===== config.mk =====
export PLATFORM = asap7
export DESIGN_NAME = modu2_stim_gen_flat
export DESIGN_NICKNAME = d
export VERILOG_FILES = /design/src/rtl/modu2_stim_gen_if.sv /design/src/rtl/modu2_stim_gen.sv /design/src/flat_wrapper.sv
export SDC_FILE = /design/constraint.sdc
export NUM_CORES = 1
export LEC_CHECK = 0
export BUFFER_PORTS_ARGS = -buffer_cell BUFx2_ASAP7_75t_R
export CAP_MARGIN = 15
export CORE_AREA = 0.8 0.8 14.7 14.9
export CORNER = WC
export CTS_BUF_LIST = BUFx2_ASAP7_75t_R
export CTS_CLUSTER_SIZE = 40
export DETAILED_ROUTE_END_ITERATION = 6
export DIE_AREA = 0 0 15.5 15.7
export GPL_TIMING_DRIVEN = 0
export PLACE_DENSITY_LB_ADDON = 0.05
export SLEW_MARGIN = 10
export SYNTH_ARGS = -nofsm -noshare
export SYNTH_HDL_FRONTEND = slang
export SYNTH_SLANG_ARGS = --single-unit

===== constraint.sdc =====
# times in ps, capacitances in fF
create_clock -name clk -period 1990 [get_ports clk]
set_clock_uncertainty 20 [all_clocks]
set_input_delay 99.5 -clock clk [delete_from_list [all_inputs] [get_ports clk]]
set_output_delay 99.5 -clock clk [all_outputs]
set_load 2 [all_outputs]

===== src/rtl/modu2_stim_gen_if.sv =====
// modu2_stim_gen_if
// Purpose: carries one operand vector for the modu2 datapath from the stimulus
//          generator to its consumer, with a valid/ready handshake so the
//          consumer can apply backpressure.
// Signals:
//   out_valid  master->slave  A/B/C/D/vec_idx hold a valid vector
//   out_ready  slave->master  consumer accepts the current vector
//   A, B       master->slave  1-bit operands
//   C, D       master->slave  10-bit operands
//   vec_idx    master->slave  0-based index of the presented vector
interface modu2_stim_gen_if #(
    parameter int CNT_W = 20
);
    logic             out_valid;
    logic             out_ready;
    logic             A;
    logic             B;
    logic [9:0]       C;
    logic [9:0]       D;
    logic [CNT_W-1:0] vec_idx;

    modport master (
        output out_valid, A, B, C, D, vec_idx,
        input  out_ready
    );

    modport slave (
        input  out_valid, A, B, C, D, vec_idx,
        output out_ready
    );
endinterface


===== src/rtl/modu2_stim_gen.sv =====
// modu2_stim_gen
// Purpose: seedable, reproducible source of pseudo-random operand vectors for
//          the modu2 datapath. A 32-bit Galois LFSR supplies the operand bits;
//          a run of num_vec vectors is presented over a valid/ready handshake.
// Ports:
//   clk        in   single clock, rising edge
//   rst_n      in   asynchronous active-low reset
//   start      in   begin a run of num_vec vectors (idle only)
//   num_vec    in   run length, sampled when start is accepted
//   seed_load  in   load the LFSR from seed_in (idle only, wins over start)
//   seed_in    in   new LFSR seed; zero selects SEED instead
//   vec        if   master side of the vector handshake (A, B, C, D, vec_idx)
//   busy       out  high while a run is in progress
//   done       out  one-cycle pulse when a run finishes
module modu2_stim_gen #(
    parameter logic [31:0] SEED  = 32'h0000_0001,
    parameter int          CNT_W = 20
) (
    input  logic                  clk,
    input  logic                  rst_n,
    input  logic                  start,
    input  logic [CNT_W-1:0]      num_vec,
    input  logic                  seed_load,
    input  logic [31:0]           seed_in,
    modu2_stim_gen_if.master      vec,
    output logic                  busy,
    output logic                  done
);

    localparam logic [1:0] ST_IDLE = 2'd0;
    localparam logic [1:0] ST_RUN  = 2'd1;
    localparam logic [1:0] ST_DONE = 2'd2;

    localparam logic [CNT_W-1:0] ONE = {{(CNT_W-1){1'b0}}, 1'b1};

    logic [1:0]       state;
    logic [31:0]      lfsr;
    logic [CNT_W-1:0] num_lat;
    logic [CNT_W-1:0] idx;
    logic             valid_r;
    logic             a_r;
    logic             b_r;
    logic [9:0]       c_r;
    logic [9:0]       d_r;
    logic             xfer;

    // Galois step with taps 32'h8020_0003; a non-zero state never reaches zero.
    function automatic logic [31:0] lfsr_step(input logic [31:0] s);
        return {1'b0, s[31:1]} ^ (s[0] ? 32'h8020_0003 : 32'h0);
    endfunction

    assign xfer          = valid_r & vec.out_ready;
    assign vec.out_valid = valid_r;
    assign vec.A         = a_r;
    assign vec.B         = b_r;
    assign vec.C         = c_r;
    assign vec.D         = d_r;
    assign vec.vec_idx   = idx;

    // Run control. Loading a vector captures the operand fields from the
    // current LFSR value and then advances the LFSR, so the first vector of a
    // freshly seeded run is the seed itself. Under backpressure nothing
    // presented changes. On the last transfer the outputs keep the last
    // vector and only valid drops. done is registered on entry to DONE so it
    // is high for exactly the one cycle spent there.
    always_ff @(posedge clk or negedge rst_n) begin
        if (!rst_n) begin
            state   <= ST_IDLE;
            lfsr    <= SEED;
            num_lat <= '0;
            idx     <= '0;
            valid_r <= 1'b0;
            a_r     <= 1'b0;
            b_r     <= 1'b0;
            c_r     <= '0;
            d_r     <= '0;
            busy    <= 1'b0;
            done    <= 1'b0;
        end else begin
            done <= 1'b0;
            case (state)
                ST_IDLE: begin
                    if (seed_load) begin
                        lfsr <= (seed_in == 32'h0) ? SEED : seed_in;
                    end else if (start) begin
                        if (num_vec != '0) begin
                            num_lat <= num_vec;
                            idx     <= '0;
                            a_r     <= lfsr[0];
                            b_r     <= lfsr[1];
                            c_r     <= lfsr[11:2];
                            d_r     <= lfsr[21:12];
                            lfsr    <= lfsr_step(lfsr);
                            valid_r <= 1'b1;
                            busy    <= 1'b1;
                            state   <= ST_RUN;
                        end else begin
                            done  <= 1'b1;
                            state <= ST_DONE;
                        end
                    end
                end
                ST_RUN: begin
                    if (xfer) begin
                        if (idx == num_lat - ONE) begin
                            valid_r <= 1'b0;
                            busy    <= 1'b0;
                            done    <= 1'b1;
                            state   <= ST_DONE;
                        end else begin
                            a_r  <= lfsr[0];
                            b_r  <= lfsr[1];
                            c_r  <= lfsr[11:2];
                            d_r  <= lfsr[21:12];
                            lfsr <= lfsr_step(lfsr);
                            idx  <= idx + ONE;
                        end
                    end
                end
                ST_DONE: begin
                    state <= ST_IDLE;
                end
                default: begin
                    state <= ST_IDLE;
                end
            endcase
        end
    end

endmodule


===== src/flat_wrapper.sv =====
// flat-port wrapper written by rule: the top's interface ports become plain ports
module modu2_stim_gen_flat 
#(
    parameter logic [31:0] SEED  = 32'h0000_0001,
    parameter int          CNT_W = 20
)
  (clk, rst_n, start, num_vec, seed_load, seed_in, busy, done, vec_out_valid, vec_A, vec_B, vec_C, vec_D, vec_vec_idx, vec_out_ready);
  modu2_stim_gen_if #(.CNT_W(CNT_W)) vec_i ();
  input  logic clk;
  input  logic rst_n;
  input  logic start;
  input  logic [CNT_W-1:0] num_vec;
  input  logic seed_load;
  input  logic [31:0] seed_in;
  output logic busy;
  output logic done;
  output wire logic [$bits(vec_i.out_valid)-1:0] vec_out_valid;
  output wire logic [$bits(vec_i.A)-1:0] vec_A;
  output wire logic [$bits(vec_i.B)-1:0] vec_B;
  output wire logic [$bits(vec_i.C)-1:0] vec_C;
  output wire logic [$bits(vec_i.D)-1:0] vec_D;
  output wire logic [$bits(vec_i.vec_idx)-1:0] vec_vec_idx;
  input wire logic [$bits(vec_i.out_ready)-1:0] vec_out_ready;
  assign vec_out_valid = vec_i.out_valid;
  assign vec_A = vec_i.A;
  assign vec_B = vec_i.B;
  assign vec_C = vec_i.C;
  assign vec_D = vec_i.D;
  assign vec_vec_idx = vec_i.vec_idx;
  assign vec_i.out_ready = vec_out_ready;
  modu2_stim_gen #(.SEED(SEED), .CNT_W(CNT_W)) u_core (.clk(clk), .rst_n(rst_n), .start(start), .num_vec(num_vec), .seed_load(seed_load), .seed_in(seed_in), .vec(vec_i), .busy(busy), .done(done));
endmodule

# Word level (Yosys, flattened, before mapping)
# Cells that the tools add are included.
# Widths: inputs -> output; s select.
# word_totals
ff_bits	98
inputBits	57
out_inout_bits	45
word_cells	90
# classes
addsub	2
n_eq_ne	10
n_mux	56
n_bitwise	3
n_reduce_logical	9
# ops
operator	count
$mux 32	7
$mux 10	10
$mux 20	5
$pmux 32 s2	1
$pmux 10 s2	2
$pmux 20 s2	1
$logic_not 32->1	1
$xor 31x32->32	1
$add 20x1->20 const B	1
$eq 20x20->1	1
$mux 1	20
$reduce_bool 20->1	1
$sub 20x1->20 const B	1
$reduce_and 6->1	2
$mux 2	5
$pmux 1 s2	4
$reduce_and 4->1	2
$ne 2x1->1 const B	3
$ne 2x2->1 const B	3
$reduce_and 5->1	1
$pmux 2 s2	1
$ne 3x2->1 const B	1
$ne 3x3->1 const B	1
$eq 2x1->1 const B	1
other kinds (4)	4

# Depth between registers and ports, before layout
# Gate-level depths: netlist of run 1.
# logic_depth
depth_word	6
mapped_depth	12
ltp_nobuf	8

# Worst setup path after synthesis of run 1
# No wires, ideal clock.
# synth_path
kind	register to register
start	register u_core.num_lat[4]
end	register u_core.c_r[4] (netlist: u_core.vec.C[4])
setup_time_ps	34.1
arrival_ps	610.0
t_required_ps	1935.9
setup_slack_ps	1325.8
path_stages_with_launch	12
n_path_buf	3
period_less_slack_ps	664.2
path_cell_list	DFFASRHQNx1 -> AND3x1 -> AND4x1 -> OA211x2 -> OR2x2 -> AND5x1 -> AO21x1 -> BUFx2 -> BUFx2 -> BUFx2 -> AO21x1 -> OA21x2
# synth_between
elab_chain_len	4
# synth_lines
item	line_no	source
from (decl)	modu2_stim_gen.sv:38	logic [CNT_W-1:0] num_lat;
from (signal assigned)	modu2_stim_gen.sv:87	num_lat <= num_vec;
$sub 20x1->20	modu2_stim_gen.sv:105	if (idx == num_lat - ONE) begin
$eq 20x20->1	modu2_stim_gen.sv:105	
$ne 2x2->1 (no line)	-	
$reduce_and 6->1 (no line)	-	
to (signal assigned)	modu2_stim_gen.sv:91	c_r <= lfsr[11:2];
to (signal assigned)	modu2_stim_gen.sv:113	c_r <= lfsr[11:2];
to (decl)	modu2_stim_gen.sv:43	logic [9:0] c_r;
# Every way passes these cells.
# A chain may end at the register's enable or synchronous reset.

# Final worst setup path of run 1
# layout_path
start	register u_core.num_lat[4]
end	register u_core.c_r[5] (netlist: u_core.vec.C[5])
# The elaborated chain is that of the path after synthesis.

==> results of run 1 <==
## layout by cell type, fill, tap and decap left out, types with 4 or more instances in the layout
cell and instances:
AND3x1 49, AOI21x1 30, AO22x1 15, INVx1 82, AO21x1 50, AND5x1 4, OA21x2 76, BUFx2 174
TIEHIx1 98, XOR2x2 17, XNOR2x2 11, OR5x1 7, DFFASRHQNx1 98, AND2x2 12, NAND2x1 52, NOR2x1 14
AND4x1 17, OR3x1 12, OR4x1 13, OR2x2 9, AO32x1 11, AOI211x1 6
## logic make-up (layout without fill, tap and decap cells)
group	count (synthesis)	count (layout)	share of synthesized area [%]
and+or+nand+nor	192	192	20.45
DFF	98	98	42.74
other	1	98	0.05032
xor gates and xnor gates	28	28	5.166
AOI/OAI and AO/OA	196	196	24.10
buffers and inverters	122	266	7.497
## area by class of cell
| class | instances | area, sq um |
|---|---|---|
| fill | 1050 | 89.33 |
| tap | 104 | 3.033 |
| multi-input combinational | 416 | 43.22 |
| clock inverter | 6 | 0.7144 |
| buffer | 40 | 2.931 |
| clock buffer | 10 | 0.7290 |
| tie | 98 | 4.287 |
| timing repair buffer | 128 | 9.871 |
| sequential | 98 | 37.15 |
| inverter | 82 | 3.587 |
## where the power goes
group          switching [W]  total (W)  internal (W)
Combinational      0.0000206  0.0000454     0.0000240
Sequential        0.00000556  0.0000577     0.0000519
Clock              0.0000164  0.0000218    0.00000535
Total              0.0000426   0.000125     0.0000813
## critical path, stage by stage (launching register included)
cell and delay, ps:
DFFASRHQNx1 136, AND3x1 79, AND4x1 88, OA211x2 54
OR2x2 30, AND5x1 58, AO21x1 27, BUFx2 46
BUFx2 57, BUFx2 58, AO21x1 36, OA21x2 32
## registers in the layout, summed over array words and instances (netlist names)
| signal | count |
|---|---|
| u_core.vec.out_valid | 1 |
| u_core.vec.A | 1 |
| u_core.vec.B | 1 |
| u_core.vec.C | 10 |
| u_core.vec.vec_idx | 20 |
| u_core.lfsr | 32 |
| u_core.state | 2 |
| u_core.done | 1 |
| u_core.num_lat | 20 |
| u_core.vec.D | 10 |
## worst paths after layout
path / from / to / slack (ps)
worst max-delay path: u_core.num_lat[4] / u_core.vec.C[5] / 1235
worst min-delay path: seed_in[27] / u_core.lfsr[27] / 11
worst max register to register: u_core.num_lat[4] / u_core.vec.C[5] / 1235
worst min register to register: u_core.lfsr[3] / u_core.lfsr[3] / 66
max in group asynchronous: rst_n / u_core.lfsr[0] / 1812
min in group asynchronous: rst_n / u_core.lfsr[26] / 16
## routing by layer
| layer | vias up | GRT usage [%] | wire length [um] |
|---|---|---|---|
| M5 | 0 | 2.502 | 49 |
| M2 | 3712 | 21.90 | 760 |
| M4 | 56 | 1.771 | 132 |
| M1 | 2569 | - | - |
| M7 | - | 0 | 0 |
| M3 | 346 | 22.58 | 1073 |
| M6 | 0 | 0 | 0 |
## metrics by stage
step	hold WS (ps)	setup WS, ps	utilization [%]	std cells
CTS	1.208	1237	53.97	977
floorplan	36.66	1326	-	734
detailed placement	69.35	1255	52.48	941
finish	10.51	1235	54.15	982
global placement	66.73	1257	52.13	939
global route	0.7302	1212	54.15	982
==> metrics.md, run 1 <==
| Metric | Value |
|---|---|
| Status | `finished clean` |
| FFs w/ async S/R, synth | `100.0%` |
| Final min period | `754.9 ps` |
| CP arrival | `817 ps` |
| CTS Root Cell | `BUFx2` |
| Slew margin rel. | `38.01%` |
| WHS Path Cells | `4` |
| Placed Area | `102.3 sq um` |
| DRT iter0 DRCs | `186` |
| Routed wire length | `slightly above 2000 um` |
| Via/cell ratio | `6.805` |
| Syn avg cell area | `0.1365 sq um` |
| Final Cell Area | `105.5 sq um` |
| Final Hold Vio Count | `0` |
| First-pass GRT wire length | `3159 um` |
| Vias in the first global route | `6,341` |
| Die ar. | `243.4 sq um` |
| Crit start category | `flip-flop` |
| R2R depth | `11` |
| Max Cap Viol | `0` |
| Horiz. Die Dim | `~16 um` |
| Pwr Total | `0.0001250 W` |
| Worst Setup End Kind | `flip-flop` |
| Cell Rows | `52` |
| Area added between synthesis and finish | `21.38%` |
| Latest clock arrival within the worst-skew pair | `approximately 110 ps` |
| Sequential element share of the synthesized area | `about 43%` |
| Synth warn | `1` |
| Synth area leaders | `DFFASRHQNx1, OA21x2, NAND2x1, AO21x1, AND3x1` |
| DR WL/cell | `2.053 um` |
| Clock Path Buffers | `2` |
| Pre-antenna DRT Iters | `4` |
| Setup Buffers After CTS | `0` |
| # diodes | `0` |
| Routed Antenna Nets | `0` |
| Synth cell count leaders | `DFFASRHQNx1, INVx1, OA21x2` |
| Post-route DRC | `0` |
| Post-DP HPWL | `1549 um` |
| GR Util All Layers | `10.09%` |
| RD Place Congestion | `~0.56` |
| Nets | `930` |
| Most common cell in the netlist | `DFFASRHQNx1` |
| Endpoints failing setup | `0` |
| Leak | `1118 nW` |
| Total gr overflow | `0` |
| CTS H-tree lvls | `3` |
| Mapped Area | `a little under 90 sq um` |
| RSZ-0062 raised after global routing | `false` |
| Measured slew at the worst slew-check pin | `198.4 ps` |
| Ports | `102` |
| CTS tree | `built` |
| Largest net degree at the start of global routing | `37` |
| Top-area cell type share of the netlist area | `42.74%` |
| Worst Path Max Fanout | `10` |
| Unique cell type count in the Yosys netlist | `28` |
| Fmax | `around 1300 MHz` |
| CTS Buf Count | `9` |
| Worst Path Class, Setup | `flip-flop to flip-flop` |
| Tcrit/Tclk final | `37.94%` |
| I/O Buffers | `101` |
| Peak supply drop | `0.3519 mV` |
| Pwr dens | `roughly 1200 nW/um^2` |
| Clk slew on worst S/H paths | `80 ps` |
| Flops & latches, synth | `between 90 and 100` |
| # resized after CTS | `0` |
| Core footprint | `194.8 sq um` |
| Count of hold-fix buffers inserted at cts | `20` |
| Hold Path Class | `primary input to flip-flop` |
| Vias post-DR | `6,683` |
| Initial Util | `44.61%` |
| Die H | `15.70 um` |
| Syn Inst Count | `637` |
| Cell accounting for the most synthesized area | `DFFASRHQNx1` |
| Worst path required time | `around 2100 ps` |
| Pins Over Slew Limit | `0` |
| Primary FF master, synth | `DFFASRHQNx1` |
| Sink Count | `98` |
| Fraction of layout cells with a size suffix above 1 | `a little over a third` |
| Setup TNS Final | `0 ps` |
(Power assumes the default switching activity.)
==> run 2, diff against run 1 <==
--- a/config.mk
+++ b/config.mk
@@ -5,14 +5,15 @@
 export SDC_FILE = /design/constraint.sdc
 export NUM_CORES = 1
 export LEC_CHECK = 0
+export ABC_AREA = 1
 export BUFFER_PORTS_ARGS = -buffer_cell BUFx2_ASAP7_75t_R
 export CAP_MARGIN = 15
-export CORE_AREA = 0.8 0.8 14.7 14.9
+export CORE_AREA = 0.8 0.8 15.5 15.7
 export CORNER = WC
 export CTS_BUF_LIST = BUFx2_ASAP7_75t_R
 export CTS_CLUSTER_SIZE = 40
 export DETAILED_ROUTE_END_ITERATION = 6
-export DIE_AREA = 0 0 15.5 15.7
+export DIE_AREA = 0 0 16.3 16.5
 export GPL_TIMING_DRIVEN = 0
 export PLACE_DENSITY_LB_ADDON = 0.05
 export SLEW_MARGIN = 10
==> constraint.sdc (replaced) <==
# times in ps, capacitances in fF
create_clock -name clk -period 710 [get_ports clk]
set_clock_uncertainty 20 [all_clocks]
set_input_delay 35.5 -clock clk [delete_from_list [all_inputs] [get_ports clk]]
set_output_delay 35.5 -clock clk [all_outputs]
set_load 2 [all_outputs]
==> run 2 against run 1 <==
  * Wire length up 17%
  * Combinational power increased to 12 times the previous value
  * Worst setup slack lost 1200 ps
  * Via count rose by 19%
  * Cell area increased by 22%
  * Total power increased to 6.7 times the previous value
  * Critical endpoint is now u_core.vec.C[8]
  * Cell count rose by 27%
  * Hold slack gained 2.2 ps
  * Area after synthesis rose by 12%
  * Sequential share of layout area is 6.4 points lower
  * Largest cell class unchanged
  * Global-route usage rose by 0.98 points
  * Utilization grew 4.9 points
  * Highest routed layer unchanged
==> metrics.md, run 2 <==
| Metric | Value |
|---|---|
| Post-route DRC | `0 (unchanged)` |
| Non-Filler Instances | `1,248 (was 982)` |
| I/O Buffers | `101 (unchanged)` |
| Peak supply drop | `2.332 mV (was 0.3519 mV)` |
| Synth warn | `1 (unchanged)` |
| M4 wire length | `134 um (was 132 um)` |
| Flops & latches, synth | `98 (unchanged)` |
| Nets | `1,191 (was 930)` |
| Routed wire length | `2351 um (was 2016 um)` |
| Multi-input logic area | `52.17 sq um (was 43.22 sq um)` |
| Slew margin rel. | `25.97% (was 38.01%)` |
| Synth cell count leaders | `OAI21x1, INVx1, DFFASRHQNx1 (was DFFASRHQNx1, INVx1, OA21x2)` |
| Status | `finished clean (unchanged)` |
| M3 Routed Length | `1310 um (was 1073 um)` |
| Cell Rows | `55 (was 52)` |
| DR WL/cell | `1.884 um (was 2.053 um)` |
| Primary FF master, synth | `DFFASRHQNx1 (unchanged)` |
| Utilization after layout | `59.03% (was 54.15%)` |
| Unique cell type count in the Yosys netlist | `28 (unchanged)` |
| Final min period | `697.6 ps (was 754.9 ps)` |
| Max Cap Viol | `0 (unchanged)` |
| FFs w/ async S/R, synth | `100.0% (unchanged)` |
| Worst path required time | `769 ps (was 2052 ps)` |
| Cell accounting for the most synthesized area | `DFFASRHQNx1 (unchanged)` |
| Final worst slack | `12.44 ps (was 1235 ps)` |
| # resized after CTS | `0 (unchanged)` |
| Most common cell in the netlist | `OAI21x1 (was DFFASRHQNx1)` |
| DRT iter0 DRCs | `127 (was 186)` |
| Die H | `16.50 um (was 15.70 um)` |
| Top-area cell type share of the netlist area | `37.99% (was 42.74%)` |
| Pins Over Slew Limit | `0 (unchanged)` |
| Latest clock arrival within the worst-skew pair | `110 ps (was 111 ps)` |
| Via/cell ratio | `6.355 (was 6.805)` |
| CTS Root Cell | `BUFx2 (unchanged)` |
| RD Place Congestion | `0.5569 (was 0.5556)` |
| Pwr dens | `6538 nW/um^2 (was 1184 nW/um^2)` |
| Worst Setup End Kind | `flip-flop (unchanged)` |
| M2 Wirelength | `843 um (was 760 um)` |
| Inst Count DP | `1,040 (was 941)` |
| Mapped Area | `97.79 sq um (was 86.93 sq um)` |
| Core footprint | `218.1 sq um (was 194.8 sq um)` |
| CTS tree | `built (unchanged)` |
| Setup TNS Final | `0 ps (unchanged)` |
| Ports | `102 (unchanged)` |
| Tcrit/Tclk final | `98.25% (was 37.94%)` |
| Endpoints failing setup | `0 (unchanged)` |
| Final Hold Vio Count | `0 (unchanged)` |
| DP Worst Slack | `-5.172 ps (was 1255 ps)` |
| Measured slew at the worst slew-check pin | `236.9 ps (was 198.4 ps)` |
| Post-DP HPWL | `1736 um (was 1549 um)` |
| Initial Util | `44.83% (was 44.61%)` |
| GR Util All Layers | `11.07% (was 10.09%)` |
| Fraction of layout cells with a size suffix above 1 | `36.82% (was 35.54%)` |
| Syn avg cell area | `0.1340 sq um (was 0.1365 sq um)` |
| Leak | `1273 nW (was 1118 nW)` |
| First-pass GRT wire length | `3800 um (was 3159 um)` |
| Vias post-DR | `7,931 (was 6,683)` |
| Synth area leaders | `DFFASRHQNx1, OAI21x1, NOR2x1, AO21x1, INVx1 (was DFFASRHQNx1, OA21x2, NAND2x1, AO21x1, AND3x1)` |
| Routed Antenna Nets | `0 (unchanged)` |
| Area added between synthesis and finish | `31.67% (was 21.38%)` |
| Sink Count | `98 (unchanged)` |
| Register area | `37.15 sq um (unchanged)` |
| Worst Path Max Fanout | `10 (unchanged)` |
| Die ar. | `269.0 sq um (was 243.4 sq um)` |
| Pre-antenna DRT Iters | `6 (was 4)` |
| Final Cell Area | `128.8 sq um (was 105.5 sq um)` |
| Clock Path Buffers | `2 (unchanged)` |
| Vias in the first global route | `7,898 (was 6,341)` |
| Top reg by flops | `u_core.lfsr (unchanged)` |
| Total gr overflow | `0 (unchanged)` |
| CP arrival | `757 ps (was 817 ps)` |
| Max reg flops | `32 (unchanged)` |
| Most frequent cells in the layout | `BUFx2, OAI21x1, INVx1, DFFASRHQNx1, TIEHIx1 (was BUFx2, DFFASRHQNx1, TIEHIx1, INVx1, OA21x2)` |
| Filler cell count | `1,159 (was 1,050)` |
| Most common cell after layout, fill and taps aside | `BUFx2 (unchanged)` |
| # diodes | `0 (unchanged)` |
| Syn Inst Count | `730 (was 637)` |
| Crit start category | `flip-flop (unchanged)` |
| RSZ-0062 raised after global routing | `true (was false)` |
| Hold Path Class | `primary input to flip-flop (unchanged)` |
| Sequential element share of the synthesized area | `37.99% (was 42.74%)` |
| Horiz. Die Dim | `16.30 um (was 15.50 um)` |
| Worst Path Class, Setup | `flip-flop to flip-flop (unchanged)` |
| CTS Buf Count | `9 (unchanged)` |
| Fmax | `1434 MHz (was 1325 MHz)` |
| Largest net degree at the start of global routing | `37 (unchanged)` |
| Placed Area | `113.3 sq um (was 102.3 sq um)` |
| Clk slew on worst S/H paths | `78 ps (was 80 ps)` |
| CTS H-tree lvls | `3 (unchanged)` |
## run 2: cell count changes in the layout (fill, tap and decap cells not counted), moves of 15 or more
| cell | change |
|---|---|
| AO22x1 | -15 |
| OA21x2 | -70 |
| BUFx2 | +154 |
| AND4x1 | -15 |
| OAI21x1 | +157 |
| AND3x1 | -31 |
| NOR2x1 | +76 |
| INVx1 | +24 |
| AOI21x1 | -24 |
## run 2: where the power goes
group	internal, W	switching [W]
Clock	0.0000139	0.0000470
Sequential	0.000194	0.0000469
Combinational	0.000236	0.000303
## run 2: final cells by class
| type | count | area share [%] |
|---|---|---|
| Buffer | 36 | 2.854 |
| Multi-Input combinational cell | 487 | 40.52 |
| Inverter | 108 | 3.692 |
| Tap cell | 110 | 2.491 |
| Timing Repair Buffer | 296 | 17.20 |
| Clock inverter | 6 | 0.5549 |
| Clock buffer | 9 | 0.5096 |
| Tie cell | 98 | 3.329 |
| Sequential cell | 98 | 28.85 |
## run 2: path summary, 6_finish.rpt
path / start / end / slack [ps] / depth (start not counted)
min in group asynchronous: rst_n / u_core.lfsr[29] / 22 / 5
worst max-delay path: u_core.num_lat[4] / u_core.vec.C[8] / 12 / 14
worst min register to register: u_core.lfsr[6] / u_core.vec.C[4] / 54 / 1
max in group asynchronous: rst_n / u_core.lfsr[0] / 476 / 6
worst max register to register: u_core.num_lat[4] / u_core.vec.C[8] / 12 / 14
worst min-delay path: vec_out_ready / u_core.state[0] / 13 / 6
## run 2: per-stage QoR
step	hold WS, ps	total power (W)
2_1_floorplan	-27.34	0.0006635
3_3_place_gp	53.59	0.0007396
3_5_place_dp	34.56	0.0007474
4_1_cts	6.697	0.0008420
5_1_grt	7.326	0.0008771
6_report	12.74	0.0008418
## run 2: critical path, cell delays in order, from the launching register on
cell and delay [ps]:
DFFASRHQNx1 134, NAND2x1 48, NOR2x2 36, NAND2x2 39, NOR2x2 37, XOR2x2 56
NAND2x1 15, NOR2x1 27, NAND2x1 20, NOR2x1 19, NAND2x1 22, AOI21x1 55
BUFx2 88, OAI21x1 30, OAI21x1 16
## run 2: kinds of logic (layout without fill, tap and decap cells)
kind of cell | count (synthesis) | in the layout | share of synthesized area [%]
compound gates | 235 | 235 | 26.12
simple gates | 217 | 217 | 21.49
flops | 98 | 98 | 37.99
buf+inv | 144 | 455 | 8.618
other cells | 1 | 98 | 0.04473
xor+xnor | 35 | 35 | 5.740
## run 2: repair_timing
item / in CTS / in global routing
hold buffers: 184 / 0
setup buffers: 9 / 0
endpoints found under the setup margin: 50 / 69
pin swaps: 1 / 0
hold endpoints to repair: 153 / 0
## run 2: routing by layer
layer,global-route usage [%],part of all wire [%],vias up
M3,26.11,56,371
M7,0,0,-
M6,0,0,0
M2,22.93,36,4415
M4,1.736,5.7,71
M5,2.541,2.6,0
M1,-,-,3074
==> run 3, diff against run 2 <==
--- a/config.mk
+++ b/config.mk
@@ -16,6 +16,7 @@
 export DIE_AREA = 0 0 16.3 16.5
 export GPL_TIMING_DRIVEN = 0
 export PLACE_DENSITY_LB_ADDON = 0.05
+export RECOVER_POWER = 50
 export SLEW_MARGIN = 10
 export SYNTH_ARGS = -nofsm -noshare
 export SYNTH_HDL_FRONTEND = slang
==> run 3 against run 2 <==
  * Maximum frequency grew 0.25%
  * Critical path type unchanged
  * Wire length is the same
  * Largest cell class unchanged
  * Global-route usage unchanged
  * Hold slack got worse by 2.7 ps
  * Flip-flop and latch count did not move
  * Largest power group unchanged
  * Non-clock buffer count unchanged
  * Total power is essentially flat
  * Cell count is the same
  * Critical path depth unchanged
  * Worst setup slack gained 1.8 ps
  * Register-to-register slack gained 2 ps
  * Combinational power about the same
==> metrics.md, run 3 (synthesis results as in run 2) <==
| Metric | Value |
|---|---|
| DR WL/cell | `1.884 um (unchanged)` |
| Tcrit/Tclk final | `98.00% (was 98.25%)` |
| Most common cell after layout, fill and taps aside | `BUFx2 (unchanged)` |
| CTS tree | `built (unchanged)` |
| Worst Path Max Fanout | `10 (unchanged)` |
| Final worst slack | `14.20 ps (was 12.44 ps)` |
| Leak | `1260 nW (was 1273 nW)` |
| Horiz. Die Dim | `16.30 um (unchanged)` |
| RSZ-0062 raised after global routing | `true (unchanged)` |
| Measured slew at the worst slew-check pin | `267.4 ps (was 236.9 ps)` |
| CTS Buf Count | `9 (unchanged)` |
| DP Worst Slack | `-5.172 ps (unchanged)` |
| Total gr overflow | `0 (unchanged)` |
| Worst path required time | `769 ps (about the same)` |
| Worst Path Class, Setup | `flip-flop to flip-flop (unchanged)` |
| Routed Antenna Nets | `0 (unchanged)` |
| CTS H-tree lvls | `3 (unchanged)` |
| Placed Area | `113.3 sq um (unchanged)` |
| CP Cell Sequence | `NAND2x1, NOR2x2, NAND2x2, NOR2x2, XOR2x2, NAND2x1, NOR2x1, NAND2x1, NOR2x1, NAND2x1, AOI21x1, BUFx2, OAI21x1, OAI21x1 (unchanged)` |
| Max reg flops | `32 (unchanged)` |
| Vias post-DR | `7,946 (was 7,931)` |
| Fraction of layout cells with a size suffix above 1 | `36.82% (unchanged)` |
| Hold Path Class | `primary input to flip-flop (unchanged)` |
| Filler cell count | `1,165 (was 1,159)` |
| # resized after CTS | `0 (unchanged)` |
| Via/cell ratio | `6.367 (was 6.355)` |
| Clk slew on worst S/H paths | `78 ps (about the same)` |
| Ports | `102 (unchanged)` |
| Pre-antenna DRT Iters | `5 (was 6)` |
| Final Hold Vio Count | `0 (unchanged)` |
| Fmax | `1437 MHz (was 1434 MHz)` |
| Pwr dens | `6559 nW/um^2 (was 6538 nW/um^2)` |
| First-pass GRT wire length | `3800 um (unchanged)` |
| Inst Count DP | `1,040 (unchanged)` |
| I/O Buffers | `101 (unchanged)` |
| Max Cap Viol | `0 (unchanged)` |
| Max incr delay on CP | `134 ps (about the same)` |
| Latest clock arrival within the worst-skew pair | `112 ps (was 110 ps)` |
| Sink Count | `98 (unchanged)` |
| CTS Root Cell | `BUFx2 (unchanged)` |
| Routed wire length | `2351 um (unchanged)` |
| Non-Filler Instances | `1,248 (unchanged)` |
| Largest net degree at the start of global routing | `37 (unchanged)` |
| Area added between synthesis and finish | `31.15% (was 31.67%)` |
| RD Place Congestion | `0.5569 (unchanged)` |
| Cell Rows | `55 (unchanged)` |
| Die H | `16.50 um (unchanged)` |
| Die ar. | `269.0 sq um (unchanged)` |
| Worst Setup End Kind | `flip-flop (unchanged)` |
| Peak supply drop | `2.327 mV (was 2.332 mV)` |
| # diodes | `0 (unchanged)` |
| Nets | `1,191 (unchanged)` |
| Worst Path Buf+Inv | `1 (unchanged)` |
| GR Util All Layers | `11.07% (unchanged)` |
| Slowest CP cell | `DFFASRHQNx1 (unchanged)` |
| DRT iter0 DRCs | `114 (was 127)` |
| Most frequent cells in the layout | `BUFx2, OAI21x1, INVx1, DFFASRHQNx1, TIEHIx1 (unchanged)` |
| Clock Path Buffers | `2 (unchanged)` |
| Final Cell Area | `128.2 sq um (was 128.8 sq um)` |
| Initial Util | `44.83% (unchanged)` |
| Vias in the first global route | `7,898 (unchanged)` |
| Pwr Total | `0.0008412 W (was 0.0008418 W)` |
| Core footprint | `218.1 sq um (unchanged)` |
| Crit path max-delay family | `simple AND/OR/NAND/NOR gates (unchanged)` |
| Top reg by flops | `u_core.lfsr (unchanged)` |
| Post-DP HPWL | `1736 um (unchanged)` |
| Post-route DRC | `0 (unchanged)` |
| Endpoints failing setup | `0 (unchanged)` |
| Cell mode on critical path | `NAND2x1 (unchanged)` |
| CP arrival | `755 ps (was 757 ps)` |
| Setup TNS Final | `0 ps (unchanged)` |
| Slew margin rel. | `16.44% (was 25.97%)` |
| Status | `finished clean (unchanged)` |
| Final min period | `695.8 ps (was 697.6 ps)` |
| Crit start category | `flip-flop (unchanged)` |
| Pins Over Slew Limit | `0 (unchanged)` |
[run 3: changes by cell type in the layout (fill, tap and decap cells not counted)]
cell and delta:
BUFx5 -1, BUFx4 +1, BUFx2 +2, BUFx16f -2
[run 3: layout make-up]
cell class	instances	area, sq um	area share, %
multi-input cells	487	52.17	40.68
flip-flops and latches	98	37.15	28.97
repair buffers	296	21.64	16.87
inverters	108	4.753	3.706
tie cells	98	4.287	3.342
plain buffers	36	3.674	2.865
well taps	110	3.208	2.501
clock inverters	6	0.7144	0.5571
clock buffers	9	0.6561	0.5116
[run 3: worst paths after layout]
| path | startpoint | end | slack, ps | cells after the start |
|---|---|---|---|---|
| max | u_core.num_lat[4] | u_core.vec.C[8] | 14 | 14 |
| min | vec_out_ready | u_core.state[0] | 10 | 6 |
| max reg2reg | u_core.num_lat[4] | u_core.vec.C[8] | 14 | 14 |
| min reg2reg | u_core.lfsr[6] | u_core.vec.C[4] | 52 | 1 |
| max in group asynchronous | rst_n | u_core.lfsr[0] | 375 | 6 |
| min in group asynchronous | rst_n | u_core.lfsr[29] | 19 | 5 |
[run 3: repair_timing]
action / 4_1_cts / 5_1_grt
pin swaps: 1 / 0
endpoints found under the hold margin: 153 / 0
endpoints found under the setup margin: 50 / 69
hold buffers: 184 / 0
setup buffers: 9 / 0
[run 3: worst register-to-register path: cells and delay by family, from the launching register on]
| kind | cells | stage delay [ps] |
|---|---|---|
| XOR/XNOR | 1 | 57 |
| flip-flops | 1 | 134 |
| AND/OR/NAND/NOR | 9 | 266 |
| AO/OA/AOI/OAI | 3 | 101 |
| buffers and inverters | 1 | 88 |
[run 3: metrics by stage]
step | hold WS, ps | utilization, %
2_1_floorplan | -27.34 | -
3_3_place_gp | 53.59 | 51.62
3_5_place_dp | 34.56 | 51.94
4_1_cts | 6.697 | 59.03
5_1_grt | 7.326 | 58.80
6_report | 9.995 | 58.80
[run 3: report_power, final]
part	internal (W)	switching, W	total, W	leakage [nW]
combinational	0.000235	0.000302	0.000539	1030
sequential	0.000194	0.0000469	0.000241	217
clock	0.0000140	0.0000472	0.0000612	16.4
total	0.000443	0.000397	0.000841	1260
[run 3: per-layer routing]
metal,wire (um),vias to the layer above,global-route usage (%)
M1,-,3074,-
M2,840,4453,22.93
M3,1320,351,26.11
M4,129,68,1.736
M5,61,0,2.541
M6,0,0,0
M7,0,-,0
